File: config.mk
export PLATFORM = asap7
export DESIGN_NAME = t_meas_ctrl_flat
export DESIGN_NICKNAME = d
export VERILOG_FILES = /design/src/rtl/t_meas_ctrl_if.sv /design/src/rtl/t_meas_ctrl.sv /design/src/flat_wrapper.sv
export SDC_FILE = /design/constraint.sdc
export NUM_CORES = 1
export LEC_CHECK = 0
export ABC_AREA = 1
export ABC_CLOCK_PERIOD_IN_PS = 280
export CAP_MARGIN = 20
export CORE_MARGIN = 1.2
export CORE_UTILIZATION = 35
export CORNER = BC
export CTS_CLUSTER_SIZE = 20
export DETAILED_ROUTE_END_ITERATION = 7
export DONT_BUFFER_PORTS = 1
export HOLD_SLACK_MARGIN = 6.0
export PLACE_DENSITY = 0.58
export SETUP_SLACK_MARGIN = 50.0
export SLEW_MARGIN = 20
export SYNTH_ARGS = -nofsm -noshare
export SYNTH_HDL_FRONTEND = slang
export SYNTH_SLANG_ARGS = --single-unit
File: constraint.sdc
# times in ps, capacitances in fF
create_clock -name clk -period 280 [get_ports clk]
set_input_delay 56 -clock clk [delete_from_list [all_inputs] [get_ports clk]]
set_output_delay 56 -clock clk [all_outputs]
set_load 0.5 [all_outputs]
File: src/rtl/t_meas_ctrl_if.sv
// Config/result bus of the measurement sequencer: start/abort/window request in,
// captured edge count out on a valid/ready handshake.
interface t_meas_ctrl_if #(
  parameter int CNT_W = 12,
  parameter int WIN_W = 16
);
  logic             start;
  logic             abort;
  logic [WIN_W-1:0] win_len;
  logic [CNT_W-1:0] res_data;
  logic             res_sat;
  logic             res_valid;
  logic             res_ready;
  logic             busy;

  modport master (
    output start, abort, win_len, res_ready,
    input  res_data, res_sat, res_valid, busy
  );

  modport slave (
    input  start, abort, win_len, res_ready,
    output res_data, res_sat, res_valid, busy
  );
endinterface

File: src/rtl/t_meas_ctrl.sv
// Measurement-window sequencer: counts rising edges of sig_in via t_counter over a
// programmable window, saturating at all-ones, and hands the result out on valid/ready.
module t_meas_ctrl #(
  parameter int CNT_W = 12,
  parameter int WIN_W = 16
) (
  input  logic             clk,
  input  logic             rst_n,
  t_meas_ctrl_if.slave     bus,
  input  logic             sig_in,
  input  logic [CNT_W-1:0] cnt_in,
  output logic             cnt_enb,
  output logic             cnt_rise
);

  typedef enum logic [1:0] {IDLE, COUNT, CAPTURE, HOLD} state_t;

  state_t           state, state_nxt;
  logic             sig_q1, sig_q2;
  logic             rise_det;
  logic             cnt_full;
  logic             start_ok;
  logic             sat;
  logic [WIN_W-1:0] win_cnt;
  logic [CNT_W-1:0] res_data_q;
  logic             res_sat_q;
  logic             res_valid;

  assign rise_det = sig_q1 & ~sig_q2;
  assign cnt_full = &cnt_in;
  // A zero-length window is a no-op request; abort always beats start.
  assign start_ok = bus.start & ~bus.abort & (bus.win_len != '0);

  assign bus.res_data  = res_data_q;
  assign bus.res_sat   = res_sat_q;
  assign bus.res_valid = res_valid;
  assign bus.busy      = (state != IDLE);

  always_ff @(posedge clk or negedge rst_n) begin
    if (!rst_n) begin
      sig_q1 <= 1'b0;
      sig_q2 <= 1'b0;
    end else begin
      sig_q1 <= sig_in;
      sig_q2 <= sig_q1;
    end
  end

  always_ff @(posedge clk or negedge rst_n) begin
    if (!rst_n) state <= IDLE;
    else        state <= state_nxt;
  end

  always_comb begin
    state_nxt = state;
    cnt_enb   = 1'b0;
    cnt_rise  = 1'b0;
    res_valid = 1'b0;
    case (state)
      IDLE: begin
        if (start_ok) state_nxt = COUNT;
      end
      COUNT: begin
        cnt_enb  = 1'b1;
        // Drop edges once the counter is full so it never wraps.
        cnt_rise = rise_det & ~cnt_full;
        if (win_cnt <= WIN_W'(1)) state_nxt = CAPTURE;
      end
      CAPTURE: begin
        cnt_enb   = 1'b1;
        state_nxt = HOLD;
      end
      HOLD: begin
        res_valid = 1'b1;
        if (bus.res_ready) state_nxt = IDLE;
      end
      default: state_nxt = IDLE;
    endcase
    if (bus.abort) state_nxt = IDLE;
  end

  // Window counter: loaded with L on accept, stops at zero instead of wrapping.
  always_ff @(posedge clk or negedge rst_n) begin
    if (!rst_n) begin
      win_cnt <= '0;
    end else if (state == IDLE) begin
      if (start_ok) win_cnt <= bus.win_len;
    end else if (state == COUNT && win_cnt != '0) begin
      win_cnt <= win_cnt - WIN_W'(1);
    end
  end

  always_ff @(posedge clk or negedge rst_n) begin
    if (!rst_n) begin
      sat <= 1'b0;
    end else if (bus.abort || state == IDLE) begin
      sat <= 1'b0;
    end else if (state == COUNT && rise_det && cnt_full) begin
      sat <= 1'b1;
    end
  end

  // Result registers keep their value after the handshake; an abort in CAPTURE yields nothing.
  always_ff @(posedge clk or negedge rst_n) begin
    if (!rst_n) begin
      res_data_q <= '0;
      res_sat_q  <= 1'b0;
    end else if (state == CAPTURE && !bus.abort) begin
      res_data_q <= cnt_in;
      res_sat_q  <= sat;
    end
  end

endmodule
File: src/flat_wrapper.sv
// flat-port wrapper written by rule: the top's interface ports become plain ports
module t_meas_ctrl_flat 
#(
  parameter int CNT_W = 12,
  parameter int WIN_W = 16
)
  (clk, rst_n, sig_in, cnt_in, cnt_enb, cnt_rise, bus_start, bus_abort, bus_win_len, bus_res_ready, bus_res_data, bus_res_sat, bus_res_valid, bus_busy);
  t_meas_ctrl_if #(.CNT_W(CNT_W), .WIN_W(WIN_W)) bus_i ();
  input  logic clk;
  input  logic rst_n;
  input  logic sig_in;
  input  logic [CNT_W-1:0] cnt_in;
  output logic cnt_enb;
  output logic cnt_rise;
  input wire logic [$bits(bus_i.start)-1:0] bus_start;
  input wire logic [$bits(bus_i.abort)-1:0] bus_abort;
  input wire logic [$bits(bus_i.win_len)-1:0] bus_win_len;
  input wire logic [$bits(bus_i.res_ready)-1:0] bus_res_ready;
  output wire logic [$bits(bus_i.res_data)-1:0] bus_res_data;
  output wire logic [$bits(bus_i.res_sat)-1:0] bus_res_sat;
  output wire logic [$bits(bus_i.res_valid)-1:0] bus_res_valid;
  output wire logic [$bits(bus_i.busy)-1:0] bus_busy;
  assign bus_i.start = bus_start;
  assign bus_i.abort = bus_abort;
  assign bus_i.win_len = bus_win_len;
  assign bus_i.res_ready = bus_res_ready;
  assign bus_res_data = bus_i.res_data;
  assign bus_res_sat = bus_i.res_sat;
  assign bus_res_valid = bus_i.res_valid;
  assign bus_busy = bus_i.busy;
  t_meas_ctrl #(.CNT_W(CNT_W), .WIN_W(WIN_W)) u_core (.clk(clk), .rst_n(rst_n), .bus(bus_i), .sig_in(sig_in), .cnt_in(cnt_in), .cnt_enb(cnt_enb), .cnt_rise(cnt_rise));
endmodule
# ---- Word-level counts from Yosys, hierarchy flattened
# Cells that the tools add are included.
dict set report word_totals {
  word_cells 52
  reg_bits 34
  output_inout_bits 17
  in_bits 34
}
dict set report op_classes {
  eq_ne 7
  mux 13
  bitwise 7
  add_sub_neg 1
  reduce_logical 16
  magnitude_cmp 1
}
# cell count
set ops {}
lappend ops {{16-bit two-way mux} 3}
lappend ops {{16-bit nonzero test} 2}
lappend ops {{16-bit by 1-bit less-or-equal comparator with 1-bit output, second input constant} 1}
lappend ops {{16-bit by 1-bit subtractor with 16-bit output, second input constant} 1}
lappend ops {{12-bit AND reduction} 1}
lappend ops {{2-bit two-way mux} 4}
lappend ops {{2-bit case mux with 4 select lines} 1}
lappend ops {{3-bit by 2-bit != test with 1-bit output, second input constant} 2}
lappend ops {{2-bit nonzero test} 3}
lappend ops {{1-bit two-way mux} 5}
lappend ops {{1-bit bitwise AND} 4}
lappend ops {{2-bit == test, second input constant} 2}
lappend ops {{1-bit logical AND} 4}
lappend ops {{3-bit != test, second input constant} 1}
lappend ops {{1-bit NOT} 3}
lappend ops {{3-bit AND reduction} 1}
lappend ops {{2-bit by 1-bit == test with 1-bit output, second input constant} 1}
lappend ops {{2-bit zero test} 1}
lappend ops {{2-bit by 1-bit != test with 1-bit output, second input constant} 1}
lappend ops {{2-bit AND reduction} 1}
lappend ops {{2-bit OR reduction} 1}
lappend ops {{1-bit zero test} 1}
lappend ops {{1-bit logical OR} 1}

# ---- Longest topological paths before layout
# Gate-level depths: netlist of run 1.
dict set report logic_depth {
  ltp_word 6
  depth_mapped 10
  mapped_depth_nobuf 8
}

# ---- Worst setup path after synthesis of run 1
# OpenSTA, ideal clock, no wires.
dict set report synth_timing {
  kind {register to register}
  from {register u_core.win_cnt[1]}
  to {register u_core.win_cnt[12]}
  n_path_buf 1
  setup_time_ps 15.4
  t_required_ps 264.6
  t_arrival_ps 200.5
  path_stages_with_launch 9
  period_less_slack_ps 215.9
  slack_ps 64.1
  cell_sequence {DFFASRHQNx1 NAND2x2 NOR2x2 NAND2x2 OAI21x1 NAND2x2 BUFx6f OAI21x1 OAI21x1}
}
dict set report synth_via {
  elab_chain_cells 4
  word_cells_on_any_way 7
  cone_classes {add/sub (1); mux (2); reduce/logical (4)}
}
# element line_no
set synth_lines {}
lappend synth_lines {{start, declared} t_meas_ctrl.sv:24} ;# logic [WIN_W-1:0] win_cnt;
lappend synth_lines {{start signal, assigned} t_meas_ctrl.sv:87} ;# if (start_ok) win_cnt <= bus.win_len;
lappend synth_lines {{start signal, assigned} t_meas_ctrl.sv:89} ;# win_cnt <= win_cnt - WIN_W'(1);
lappend synth_lines {{branches (longest 4 deep; another with 16-bit by 1-bit subtractor with 16-bit output)} -}
# Several ways; the timed one is not identified. The select of a mux whose other input is x is not followed.
# A chain may end at the register's enable or synchronous reset.

# ---- Worst setup path in the final report of run 1
dict set report layout_timing {
  from {register u_core.state[0]}
  to {output cnt_rise}
}
dict set report layout_via {
  elab_chain_cells 2
}
# element line_no
set layout_lines {}
lappend layout_lines {{start, declared} t_meas_ctrl.sv:18} ;# state_t state, state_nxt;
lappend layout_lines {{start signal, assigned} t_meas_ctrl.sv:51} ;# else state <= state_nxt;
lappend layout_lines {{2-bit by 1-bit == test with 1-bit output} t_meas_ctrl.sv:59} ;# case (state)
lappend layout_lines {{1-bit two-way mux} t_meas_ctrl.sv:59}
lappend layout_lines {{end, declared} flat_wrapper.sv:14} ;# output logic cnt_rise;
# Every way passes these cells.

==> impl_metrics.toml, run 1 <==
[clocking]
cts_root_buf = "BUFx2"
h-tree-depth = 2
cts_tree = "built"
clk_latency_ps = 37
cts_buffers = 5
cts.clk_slew.worst_paths_ps = 24
cts.sinks = 34
clockBufferDepth = 2

[drt]
drc_errors = 0
antenna_left = 0
firstDrtPassIters = 3
via_per_inst = 6.10
drt-initial-drc-count = 49
wl_per_cell_um = 1.79
num_vias = 2359
finalWirelength_um = 692

[sta]
slew_violations = 0
fin_crit_sh = 0.781
finalHoldViolCount = 0
relSlewSlack = 0.646
fin_setup_tns_ps = 0
worstMarginPinSlew_ps = 113
fmax_mhz = 4570
fin_skew_ps = 3.39
rsz0062_at_grt = "no"
setup_viol = 0
min_period_ps = 219

[finish]
fillerInstances = 519
final_cell_mix = "NAND2x1, INVx1, DFFASRHQNx1, TIEHIx1, NOR2x1"
multiInputGateArea_um2 = 19.3
nets = 349
num_antenna_cells = 0
syn_to_final_growth_pct = 14.9
drive_gt1_frac = 0.222
regArea_um2 = 12.9
final_common_cell = "NAND2x1"

[floorplan]
die-area_um2 = 153
pin_count = 51
start_util = 0.363
chipHeight_um = 12.4
die_w_um = 12.4
core_um2 = 96.1
num_rows = 36

[setup_path]
required_ps = 224
start_kind = "register"
crit_fanout = 3
cp_cell_sequence = "BUFx3, INVx2, AND2x4, AND3x1, INVx1, NOR2x1"
end_kind = "output pin"
slowest_stage = "DFFASRHQNx1"
critPathKind = "reg -> out"
critPathMaxStageDelay_ps = 47
cp.arrival_ps = 163

[logic_synthesis]
synthCells = 264
syn_area_um2 = 34.8
ys_seq_area_frac = 0.370
synth.distinct_cells = 28
yosysWarnings = 1
syn_area_per_cell_um2 = 0.132
ys_ff_latch = 34

[power]
power_uw = 951
p_leak_nw = 19.9
peakVddDrop_uv = 4120
powerDensity_nw_per_um2 = 23800

[hold_path]
hold_path.class = "in -> reg"

[global_routing]
track_usage = 0.0577
grt_pass1_wl_um = 1120
grt_pass1_vias = 2308
grt-ovfl-total = 0
grt_start_max_net_pins = 35

[flow_run]
maxCapViolations = 0

[placed_design]
gp_congestion = 0.577
port_buffers = 0
dp.final_hpwl_um = 540

[status]
status = "completed"
-- sequential cells by signal, summed over array words and instances, names as in the netlist --
signal and cells:
u_core.sig_q1 1, u_core.win_cnt 16, u_core.state 2, u_core.sig_q2 1, u_core.sat 1, u_core.bus.res_sat 1
u_core.bus.res_data 12
-- layout make-up --
type | count | area share
multi-input combinational | 182 | 0.482
sequential | 34 | 0.322
tap | 72 | 0.0525
timing repair buffer | 21 | 0.0496
inverter | 37 | 0.0412
tie | 34 | 0.0372
clock buffer | 6 | 0.0135
clock inverter | 1 | 0.00182
-- per-stage QoR --
stage	setup slack [ps]	std cells	hold WS (ps)	cell area [um2]	utilization
after detailed placement	49.3	366	33.7	37.9	0.395
after global placement	51.2	366	33.4	37.9	0.395
after floorplan	64.1	297	32.6	36.3	-
after global routing	51.2	387	7.04	40.0	0.417
final	61.3	387	10.5	40.0	0.417
after CTS	48.6	383	9.04	39.5	0.411
-- routing by layer --
layer  vias to the layer above  GRT usage  wire (um)  part of all wire
M7                           -          0          0                 0
M6                           0          0          0                 0
M5                           0     0.0324         66             0.095
M4                          45     0.0173         48             0.069
M3                         116      0.110        314              0.45
M2                        1287      0.124        261              0.38
M1                         911          -          -                 -
-- power by group --
group	internal, mW	total, mW	switching, mW
clock network	0.0420	0.102	0.0600
logic	0.213	0.476	0.263
registers	0.286	0.373	0.0875
-- synth_stat cells (all sizes together) --
cell type	number	area, um2
AND3	11	0.962
OR3	1	0.0875
OAI21	22	2.57
OA21	18	1.84
AND4	5	0.525
AOI22	1	0.146
AOI21	16	1.87
OR4	1	0.102
NOR2	29	2.60
DFFASRHQN	34	12.9
NAND2	52	5.19
TIEHI	1	0.0437
AND2	2	0.233
OR2	1	0.0875
NAND3	3	0.481
NOR3	3	0.481
XOR2	6	0.962
BUF	10	1.06
OAI22	2	0.292
INV	37	1.63
AO21	9	0.787
-- cell families after synthesis --
| logic type | share of synthesized area |
|---|---|
| xor+xnor | 0.0276 |
| simple gates | 0.308 |
| compound gates | 0.215 |
| buf+inv | 0.0774 |
| other cells | 0.00126 |
| flops | 0.370 |
-- final timing paths --
| check | from | end | slack, ps | cells past startpoint |
|---|---|---|---|---|
| min in group asynchronous | rst_n | u_core.win_cnt[6]$_DFFE_PN0P_ | 34 | 1 |
| hold reg to reg | u_core.sig_q1$_DFF_PN0_ | u_core.sig_q2$_DFF_PN0_ | 34 | 1 |
| hold / removal | bus_abort | u_core.state[0]$_DFFE_PN0P_ | 10 | 1 |
| setup reg to reg | u_core.win_cnt[2]$_DFFE_PN0P_ | u_core.win_cnt[15]$_DFFE_PN0P_ | 63 | 9 |
| max in group asynchronous | rst_n | u_core.sig_q2$_DFF_PN0_ | 221 | 1 |
| setup / recovery | u_core.state[0]$_DFFE_PN0P_ | cnt_rise | 61 | 6 |
-- critical path: cells and delay by family, from the launching register on --
kind	cells	cell delay, ps
buf+inv	3	34
flops	1	47
simple gates	3	44
-- repair_timing --
| item | 4_1_cts | 5_1_grt |
|---|---|---|
| pin swaps | 1 | 1 |
| setup buffers | 8 | 4 |
| gates resized for setup | 0 | 5 |
| setup endpoints to repair | 8 | 2 |
| cloned | 0 | 0 |
| hold buffers | 2 | 0 |
| endpoints found under the hold margin | 35 | 0 |
(Power assumes the default switching activity.)
==> run 2, diff against run 1 <==
--- a/config.mk
+++ b/config.mk
@@ -6,7 +6,7 @@
 export NUM_CORES = 1
 export LEC_CHECK = 0
 export ABC_AREA = 1
-export ABC_CLOCK_PERIOD_IN_PS = 280
+export ABC_CLOCK_PERIOD_IN_PS = 185
 export CAP_MARGIN = 20
 export CORE_MARGIN = 1.2
 export CORE_UTILIZATION = 35
@@ -15,7 +15,7 @@
 export DETAILED_ROUTE_END_ITERATION = 7
 export DONT_BUFFER_PORTS = 1
 export HOLD_SLACK_MARGIN = 6.0
-export PLACE_DENSITY = 0.58
+export PLACE_DENSITY = 0.6
 export SETUP_SLACK_MARGIN = 50.0
 export SLEW_MARGIN = 20
 export SYNTH_ARGS = -nofsm -noshare
==> constraint.sdc (replaced) <==
# times in ps, capacitances in fF
create_clock -name clk -period 185 [get_ports clk]
set_input_delay 37 -clock clk [delete_from_list [all_inputs] [get_ports clk]]
set_output_delay 37 -clock clk [all_outputs]
set_load 0.5 [all_outputs]
==> run 2 against run 1 <==
Net effect: the run now ends with negative setup slack unresolved; sequential share of layout area shrank 6.9 points; clock skew increased by 0.93 ps; die area unchanged; global-route usage rose by 1.0 points; design area rose by 27%; critical path depth shrank 1; worst hold slack got worse by 3.7 ps; clock power up 54%; sequential cell count unchanged.
==> impl_metrics.toml, run 2 (synthesis results as in run 1) <==
[sta]
fin_skew_ps = 4.32
slew_violations = 0
final.setup.worst_slack_ps = -9.57
min_period_ps = 195
finalHoldViolCount = 0
setup_viol = 9
worstMarginPinSlew_ps = 114
rsz0062_at_grt = "yes"
relSlewSlack = 0.644
fmax_mhz = 5140
fin_crit_sh = 1.05

[clocking]
cts_root_buf = "BUFx2"
clk_latency_ps = 40
h-tree-depth = 2
cts_tree = "built"
cts_buffers = 5
cts.clk_slew.worst_paths_ps = 28
clockBufferDepth = 2
cts.sinks = 34

[floorplan]
core_um2 = 96.1
die_w_um = 12.4
num_rows = 36
chipHeight_um = 12.4
start_util = 0.363
pin_count = 51
die-area_um2 = 153

[flow_run]
maxCapViolations = 0

[finish]
nets = 442
fillerInstances = 524
syn_to_final_growth_pct = 46.0
regMostFlops = "u_core.win_cnt"
stdcell_area_um2 = 50.8
drive_gt1_frac = 0.460
final_cell_mix = "BUFx3, DFFASRHQNx1, TIEHIx1"
largest_reg_flops = 16
final_common_cell = "BUFx3"
num_antenna_cells = 0

[setup_path]
crit_buf_inv = 2
cp_common_cell = "INVx1"
slowest_stage = "DFFASRHQNx1"
critPathMaxStageDelay_ps = 52
crit_fanout = 3
required_ps = 148
cp_top_family = "flip-flops"
cp_cell_sequence = "INVx1, AND2x4, AND3x1, INVx1, NOR2x1"
critPathKind = "reg -> out"
start_kind = "register"
end_kind = "output pin"
cp.arrival_ps = 158

[global_routing]
grt_start_max_net_pins = 35
grt-ovfl-total = 0
grt_pass1_vias = 2722
grt_pass1_wl_um = 1320
track_usage = 0.0680

[drt]
num_vias = 2741
finalWirelength_um = 821
drt-initial-drc-count = 26
antenna_left = 0
via_per_inst = 5.70
wl_per_cell_um = 1.71
firstDrtPassIters = 3
drc_errors = 0

[hold_path]
hold_path.class = "in -> reg"

[placed_design]
gp_congestion = 0.535
placed_area_um2 = 41.6
port_buffers = 0
pre_cts_ws_ps = -0.445
dp.final_hpwl_um = 566

[power]
peakVddDrop_uv = 9390
powerDensity_nw_per_um2 = 37000
p_leak_nw = 31.0

[status]
status = "finished with violations"
violations = "negative setup slack"
## run 2: area by class of cell
class	instances	area, um2	area share
clock buffers	5	0.365	0.00717
repair buffers	114	11.4	0.223
multi-input cells	182	20.6	0.406
inverters	37	1.78	0.0350
flip-flops and latches	34	12.9	0.254
tie cells	34	1.49	0.0293
clock inverters	3	0.248	0.00488
well taps	72	2.10	0.0413
## run 2: worst register-to-register path, delay by kind of cell (launching register included)
family | cells | stage delay [ps]
AO/OA/AOI/OAI | 1 | 8
buffers and inverters | 4 | 76
flip-flops | 1 | 53
AND/OR/NAND/NOR | 3 | 38
## run 2: timing repair
action / CTS / global route
pin swaps: 26 / 15
gates cloned: 3 / 0
setup endpoints to repair: 44 / 48
hold buffers: 23 / 1
gates resized for setup: 41 / 10
setup buffers: 34 / 13
hold endpoints to repair: 53 / 1
## run 2: per-layer routing
metal / global-route usage / wire [um] / part of all wire / up-vias
M5: 0.0165 / 28 / 0.034 / 0
M1: - / - / - / 1097
M3: 0.140 / 399 / 0.49 / 128
M6: 0 / 0 / 0 / 0
M4: 0.0252 / 87 / 0.11 / 27
M7: 0 / 0 / 0 / -
M2: 0.149 / 306 / 0.37 / 1489
## run 2: report_power, final
group	total (mW)	internal [mW]	switching, mW
clock	0.157	0.0476	0.110
combinational	1.20	0.635	0.564
sequential	0.524	0.432	0.0911
## run 2: path summary, 6_finish.rpt
kind                            cells after the start                             end                         from  slack [ps]
worst max register to register                      8   u_core.win_cnt[3]$_DFFE_PN0P_  u_core.state[1]$_DFFE_PN0P_          -3
worst min register to register                      1         u_core.sig_q2$_DFF_PN0_      u_core.sig_q1$_DFF_PN0_          33
worst min-delay path                                4  u_core.win_cnt[11]$_DFFE_PN0P_              bus_win_len[11]           7
min in group asynchronous                           1   u_core.win_cnt[2]$_DFFE_PN0P_                        rst_n          12
max in group asynchronous                           1   u_core.win_cnt[9]$_DFFE_PN0P_                        rst_n         146
worst max-delay path                                5                        cnt_rise  u_core.state[0]$_DFFE_PN0P_         -10
## run 2: per-stage QoR
| stage | setup TNS, ps | hold slack (ps) | power (mW) | std cells | utilization |
|---|---|---|---|---|---|
| floorplan | -267 | 20.1 | 1.25 | 297 | - |
| global placement | 0 | 25.7 | 1.43 | 399 | 0.434 |
| detailed placement | -0.445 | 25.4 | 1.44 | 399 | 0.434 |
| CTS | -11.0 | 6.46 | 1.82 | 467 | 0.512 |
| global route | -111 | 6.54 | 1.95 | 481 | 0.529 |
| finish | -27.6 | 6.82 | 1.88 | 481 | 0.529 |
==> run 3, diff against run 2 <==
--- a/config.mk
+++ b/config.mk
@@ -5,7 +5,6 @@
 export SDC_FILE = /design/constraint.sdc
 export NUM_CORES = 1
 export LEC_CHECK = 0
-export ABC_AREA = 1
 export ABC_CLOCK_PERIOD_IN_PS = 185
 export CAP_MARGIN = 20
 export CORE_MARGIN = 1.2
==> run 3 against run 2 <==
Net effect: the flow still finishes with violations (negative setup slack); sequential share of layout area rose by 5.2 points; critical path type is now reg -> reg; sequential power fell by 41%; die area fell by 12%; setup slack improved by 4.7 ps; worst hold slack got worse by 0.15 ps; fmax rose by 2.5%; power fell by 55%; core utilization fell by 1.1 points.
==> impl_metrics.toml, run 3 <==
[status]
status = "finished with violations"
violations = "negative setup slack"

[placed_design]
placed_area_um2 = 34.6
dp.final_hpwl_um = 522
gp_congestion = 0.592
port_buffers = 0

[sta]
min_period_ps = 190
worstMarginPinSlew_ps = 121
fin_skew_ps = 3.50
setup_viol = 9
finalHoldViolCount = 0
slew_violations = 0
fin_crit_sh = 1.03
final.setup.worst_slack_ps = -4.89
fmax_mhz = 5270
relSlewSlack = 0.622
rsz0062_at_grt = "yes"

[finish]
final_common_cell = "INVx1"
drive_gt1_frac = 0.415
nets = 363
stdcell_area_um2 = 42.1
post-route-util = 0.518
fillerInstances = 423
regMostFlops = "u_core.win_cnt"
syn_to_final_growth_pct = 41.6
largest_reg_flops = 16
regArea_um2 = 12.9
final_cell_mix = "INVx1, BUFx3, DFFASRHQNx1, TIEHIx1, BUFx2"
num_antenna_cells = 0
multiInputGateArea_um2 = 15.5

[drt]
wl_m3_um = 355
wl_m2_um = 284
num_vias = 2601
wl_per_cell_um = 1.98
firstDrtPassIters = 4
antenna_left = 0
via_per_inst = 6.57
finalWirelength_um = 783
drc_errors = 0
drt-initial-drc-count = 75
wl_m4_um = 85

[logic_synthesis]
synth-main-ff-cell = "DFFASRHQNx1"
synth.top_cell.area_share = 0.433
synth_commonest_cells = "INVx1, DFFASRHQNx1, AO21x1"
syn_area_per_cell_um2 = 0.136
synth.distinct_cells = 34
synthTopCellsByArea = "DFFASRHQNx1, AO21x1, INVx1, AND2x2, AND3x1"
yosysWarnings = 1
synth_area_leader_cell = "DFFASRHQNx1"
synthCells = 219
synthArstFlopShare = 1.00
synth_most_common_cell = "INVx1"
syn_area_um2 = 29.8
ys_ff_latch = 34
ys_seq_area_frac = 0.433

[global_routing]
grt-ovfl-total = 0
track_usage = 0.0676
grt_pass1_vias = 2324
grt_pass1_wl_um = 1160
grt_start_max_net_pins = 35

[setup_path]
end_kind = "register"
crit_buf_inv = 0
r2r_slack_ps = -5
cp_cell_sequence = "AND4x2, AND4x2, OR2x6, OA21x2, OA22x2"
start_kind = "register"
cp_top_family = "simple AND/OR/NAND/NOR gates"
critPathMaxStageDelay_ps = 53
cp.arrival_ps = 216
crit_fanout = 5
r2r_end = "u_core.win_cnt[11]$_DFFE_PN0P_"
critPathKind = "reg -> reg"
required_ps = 211
cp_common_cell = "AND4x2"
slowest_stage = "DFFASRHQNx1"
r2r-start = "u_core.win_cnt[1]$_DFFE_PN0P_"
r2r_cells = 5

[floorplan]
die_w_um = 11.6
num_rows = 33
start_util = 0.366
pin_count = 51
core_um2 = 81.3
die-area_um2 = 135
chipHeight_um = 11.6

[power]
p_leak_nw = 25.3
peakVddDrop_uv = 4310
powerDensity_nw_per_um2 = 20200
power_uw = 849

[clocking]
cts.sinks = 34
cts_buffers = 5
cts_root_buf = "BUFx2"
cts_tree = "built"
h-tree-depth = 2
cts.clk_slew.worst_paths_ps = 26
clk_latency_ps = 39
clockBufferDepth = 2

[flow_run]
maxCapViolations = 0

[hold_path]
hold_path.class = "in -> async"
==> run 3: area by class of cell <==
type / instances / share of cell area
Inverter: 39 / 0.0429
Tie cell: 34 / 0.0353
Tap cell: 66 / 0.0457
Clock buffer: 7 / 0.0183
Sequential cell: 34 / 0.306
Timing Repair Buffer: 76 / 0.182
Multi-Input combinational cell: 139 / 0.368
Clock inverter: 1 / 0.00208
==> run 3: worst max path at each step <==
| stage | from | to | slack, ps | cells after the start |
|---|---|---|---|---|
| 6_report | u_core.win_cnt[1]$_DFFE_PN0P_ | u_core.win_cnt[11]$_DFFE_PN0P_ | -5 | 5 |
| 4_1_cts | u_core.win_cnt[1]$_DFFE_PN0P_ | u_core.win_cnt[11]$_DFFE_PN0P_ | -3 | 5 |
| 2_1_floorplan | u_core.win_cnt[9]$_DFFE_PN0P_ | u_core.win_cnt[1]$_DFFE_PN0P_ | -8 | 6 |
| 3_5_place_dp | u_core.win_cnt[2]$_DFFE_PN0P_ | u_core.win_cnt[4]$_DFFE_PN0P_ | -6 | 5 |
| 5_1_grt | u_core.win_cnt[1]$_DFFE_PN0P_ | u_core.win_cnt[11]$_DFFE_PN0P_ | -7 | 5 |
| 3_3_place_gp | bus_win_len[7] | u_core.win_cnt[1]$_DFFE_PN0P_ | -5 | 5 |
==> run 3: metal layers <==
layer,track usage,part of all wire,vias up
M1,-,-,966
M2,0.147,0.36,1386
M3,0.128,0.45,206
M4,0.0256,0.11,43
M5,0.0325,0.074,0
M6,0,0,0
M7,0,0,-
==> run 3: worst reg2reg max path: stages, from the launching register on <==
cell,delay (ps)
DFFASRHQNx1,53
AND4x2,32
AND4x2,37
OR2x6,23
OA21x2,16
OA22x2,16
==> run 3: per-stage QoR <==
| stage | hold WS [ps] | worst slack, ps | setup TNS, ps | cells |
|---|---|---|---|---|
| after floorplan | 20.1 | -8.08 | -51.3 | 252 |
| after global placement | 21.0 | -5.20 | -35.8 | 334 |
| after detailed placement | 20.9 | -6.24 | -41.4 | 334 |
| after CTS | 6.06 | -2.68 | -7.22 | 377 |
| after global routing | 6.55 | -6.84 | -55.0 | 396 |
| final | 6.67 | -4.89 | -22.6 | 396 |
==> run 3: what timing repair did <==
item,in CTS,in global routing
pin swaps,17,12
setup buffers,19,9
endpoints found under the hold margin,43,10
setup endpoints to repair,36,37
cloned,4,0
hold buffers,12,10
gates resized for setup,34,8
==> run 3: cell families (layout without fill, tap and decap cells) <==
kind of cell,after synthesis,after routing,synth area share
xor gates and xnor gates,1,1,0.00539
DFF,34,34,0.433
AOI/OAI and AO/OA,66,66,0.251
other,1,34,0.00147
buffers and inverters,49,123,0.0887
and+or+nand+nor,68,72,0.220
==> run 3: where the power goes <==
group | internal (mW) | switching, mW
combinational | 0.185 | 0.157
sequential | 0.277 | 0.0298
clock | 0.101 | 0.0998
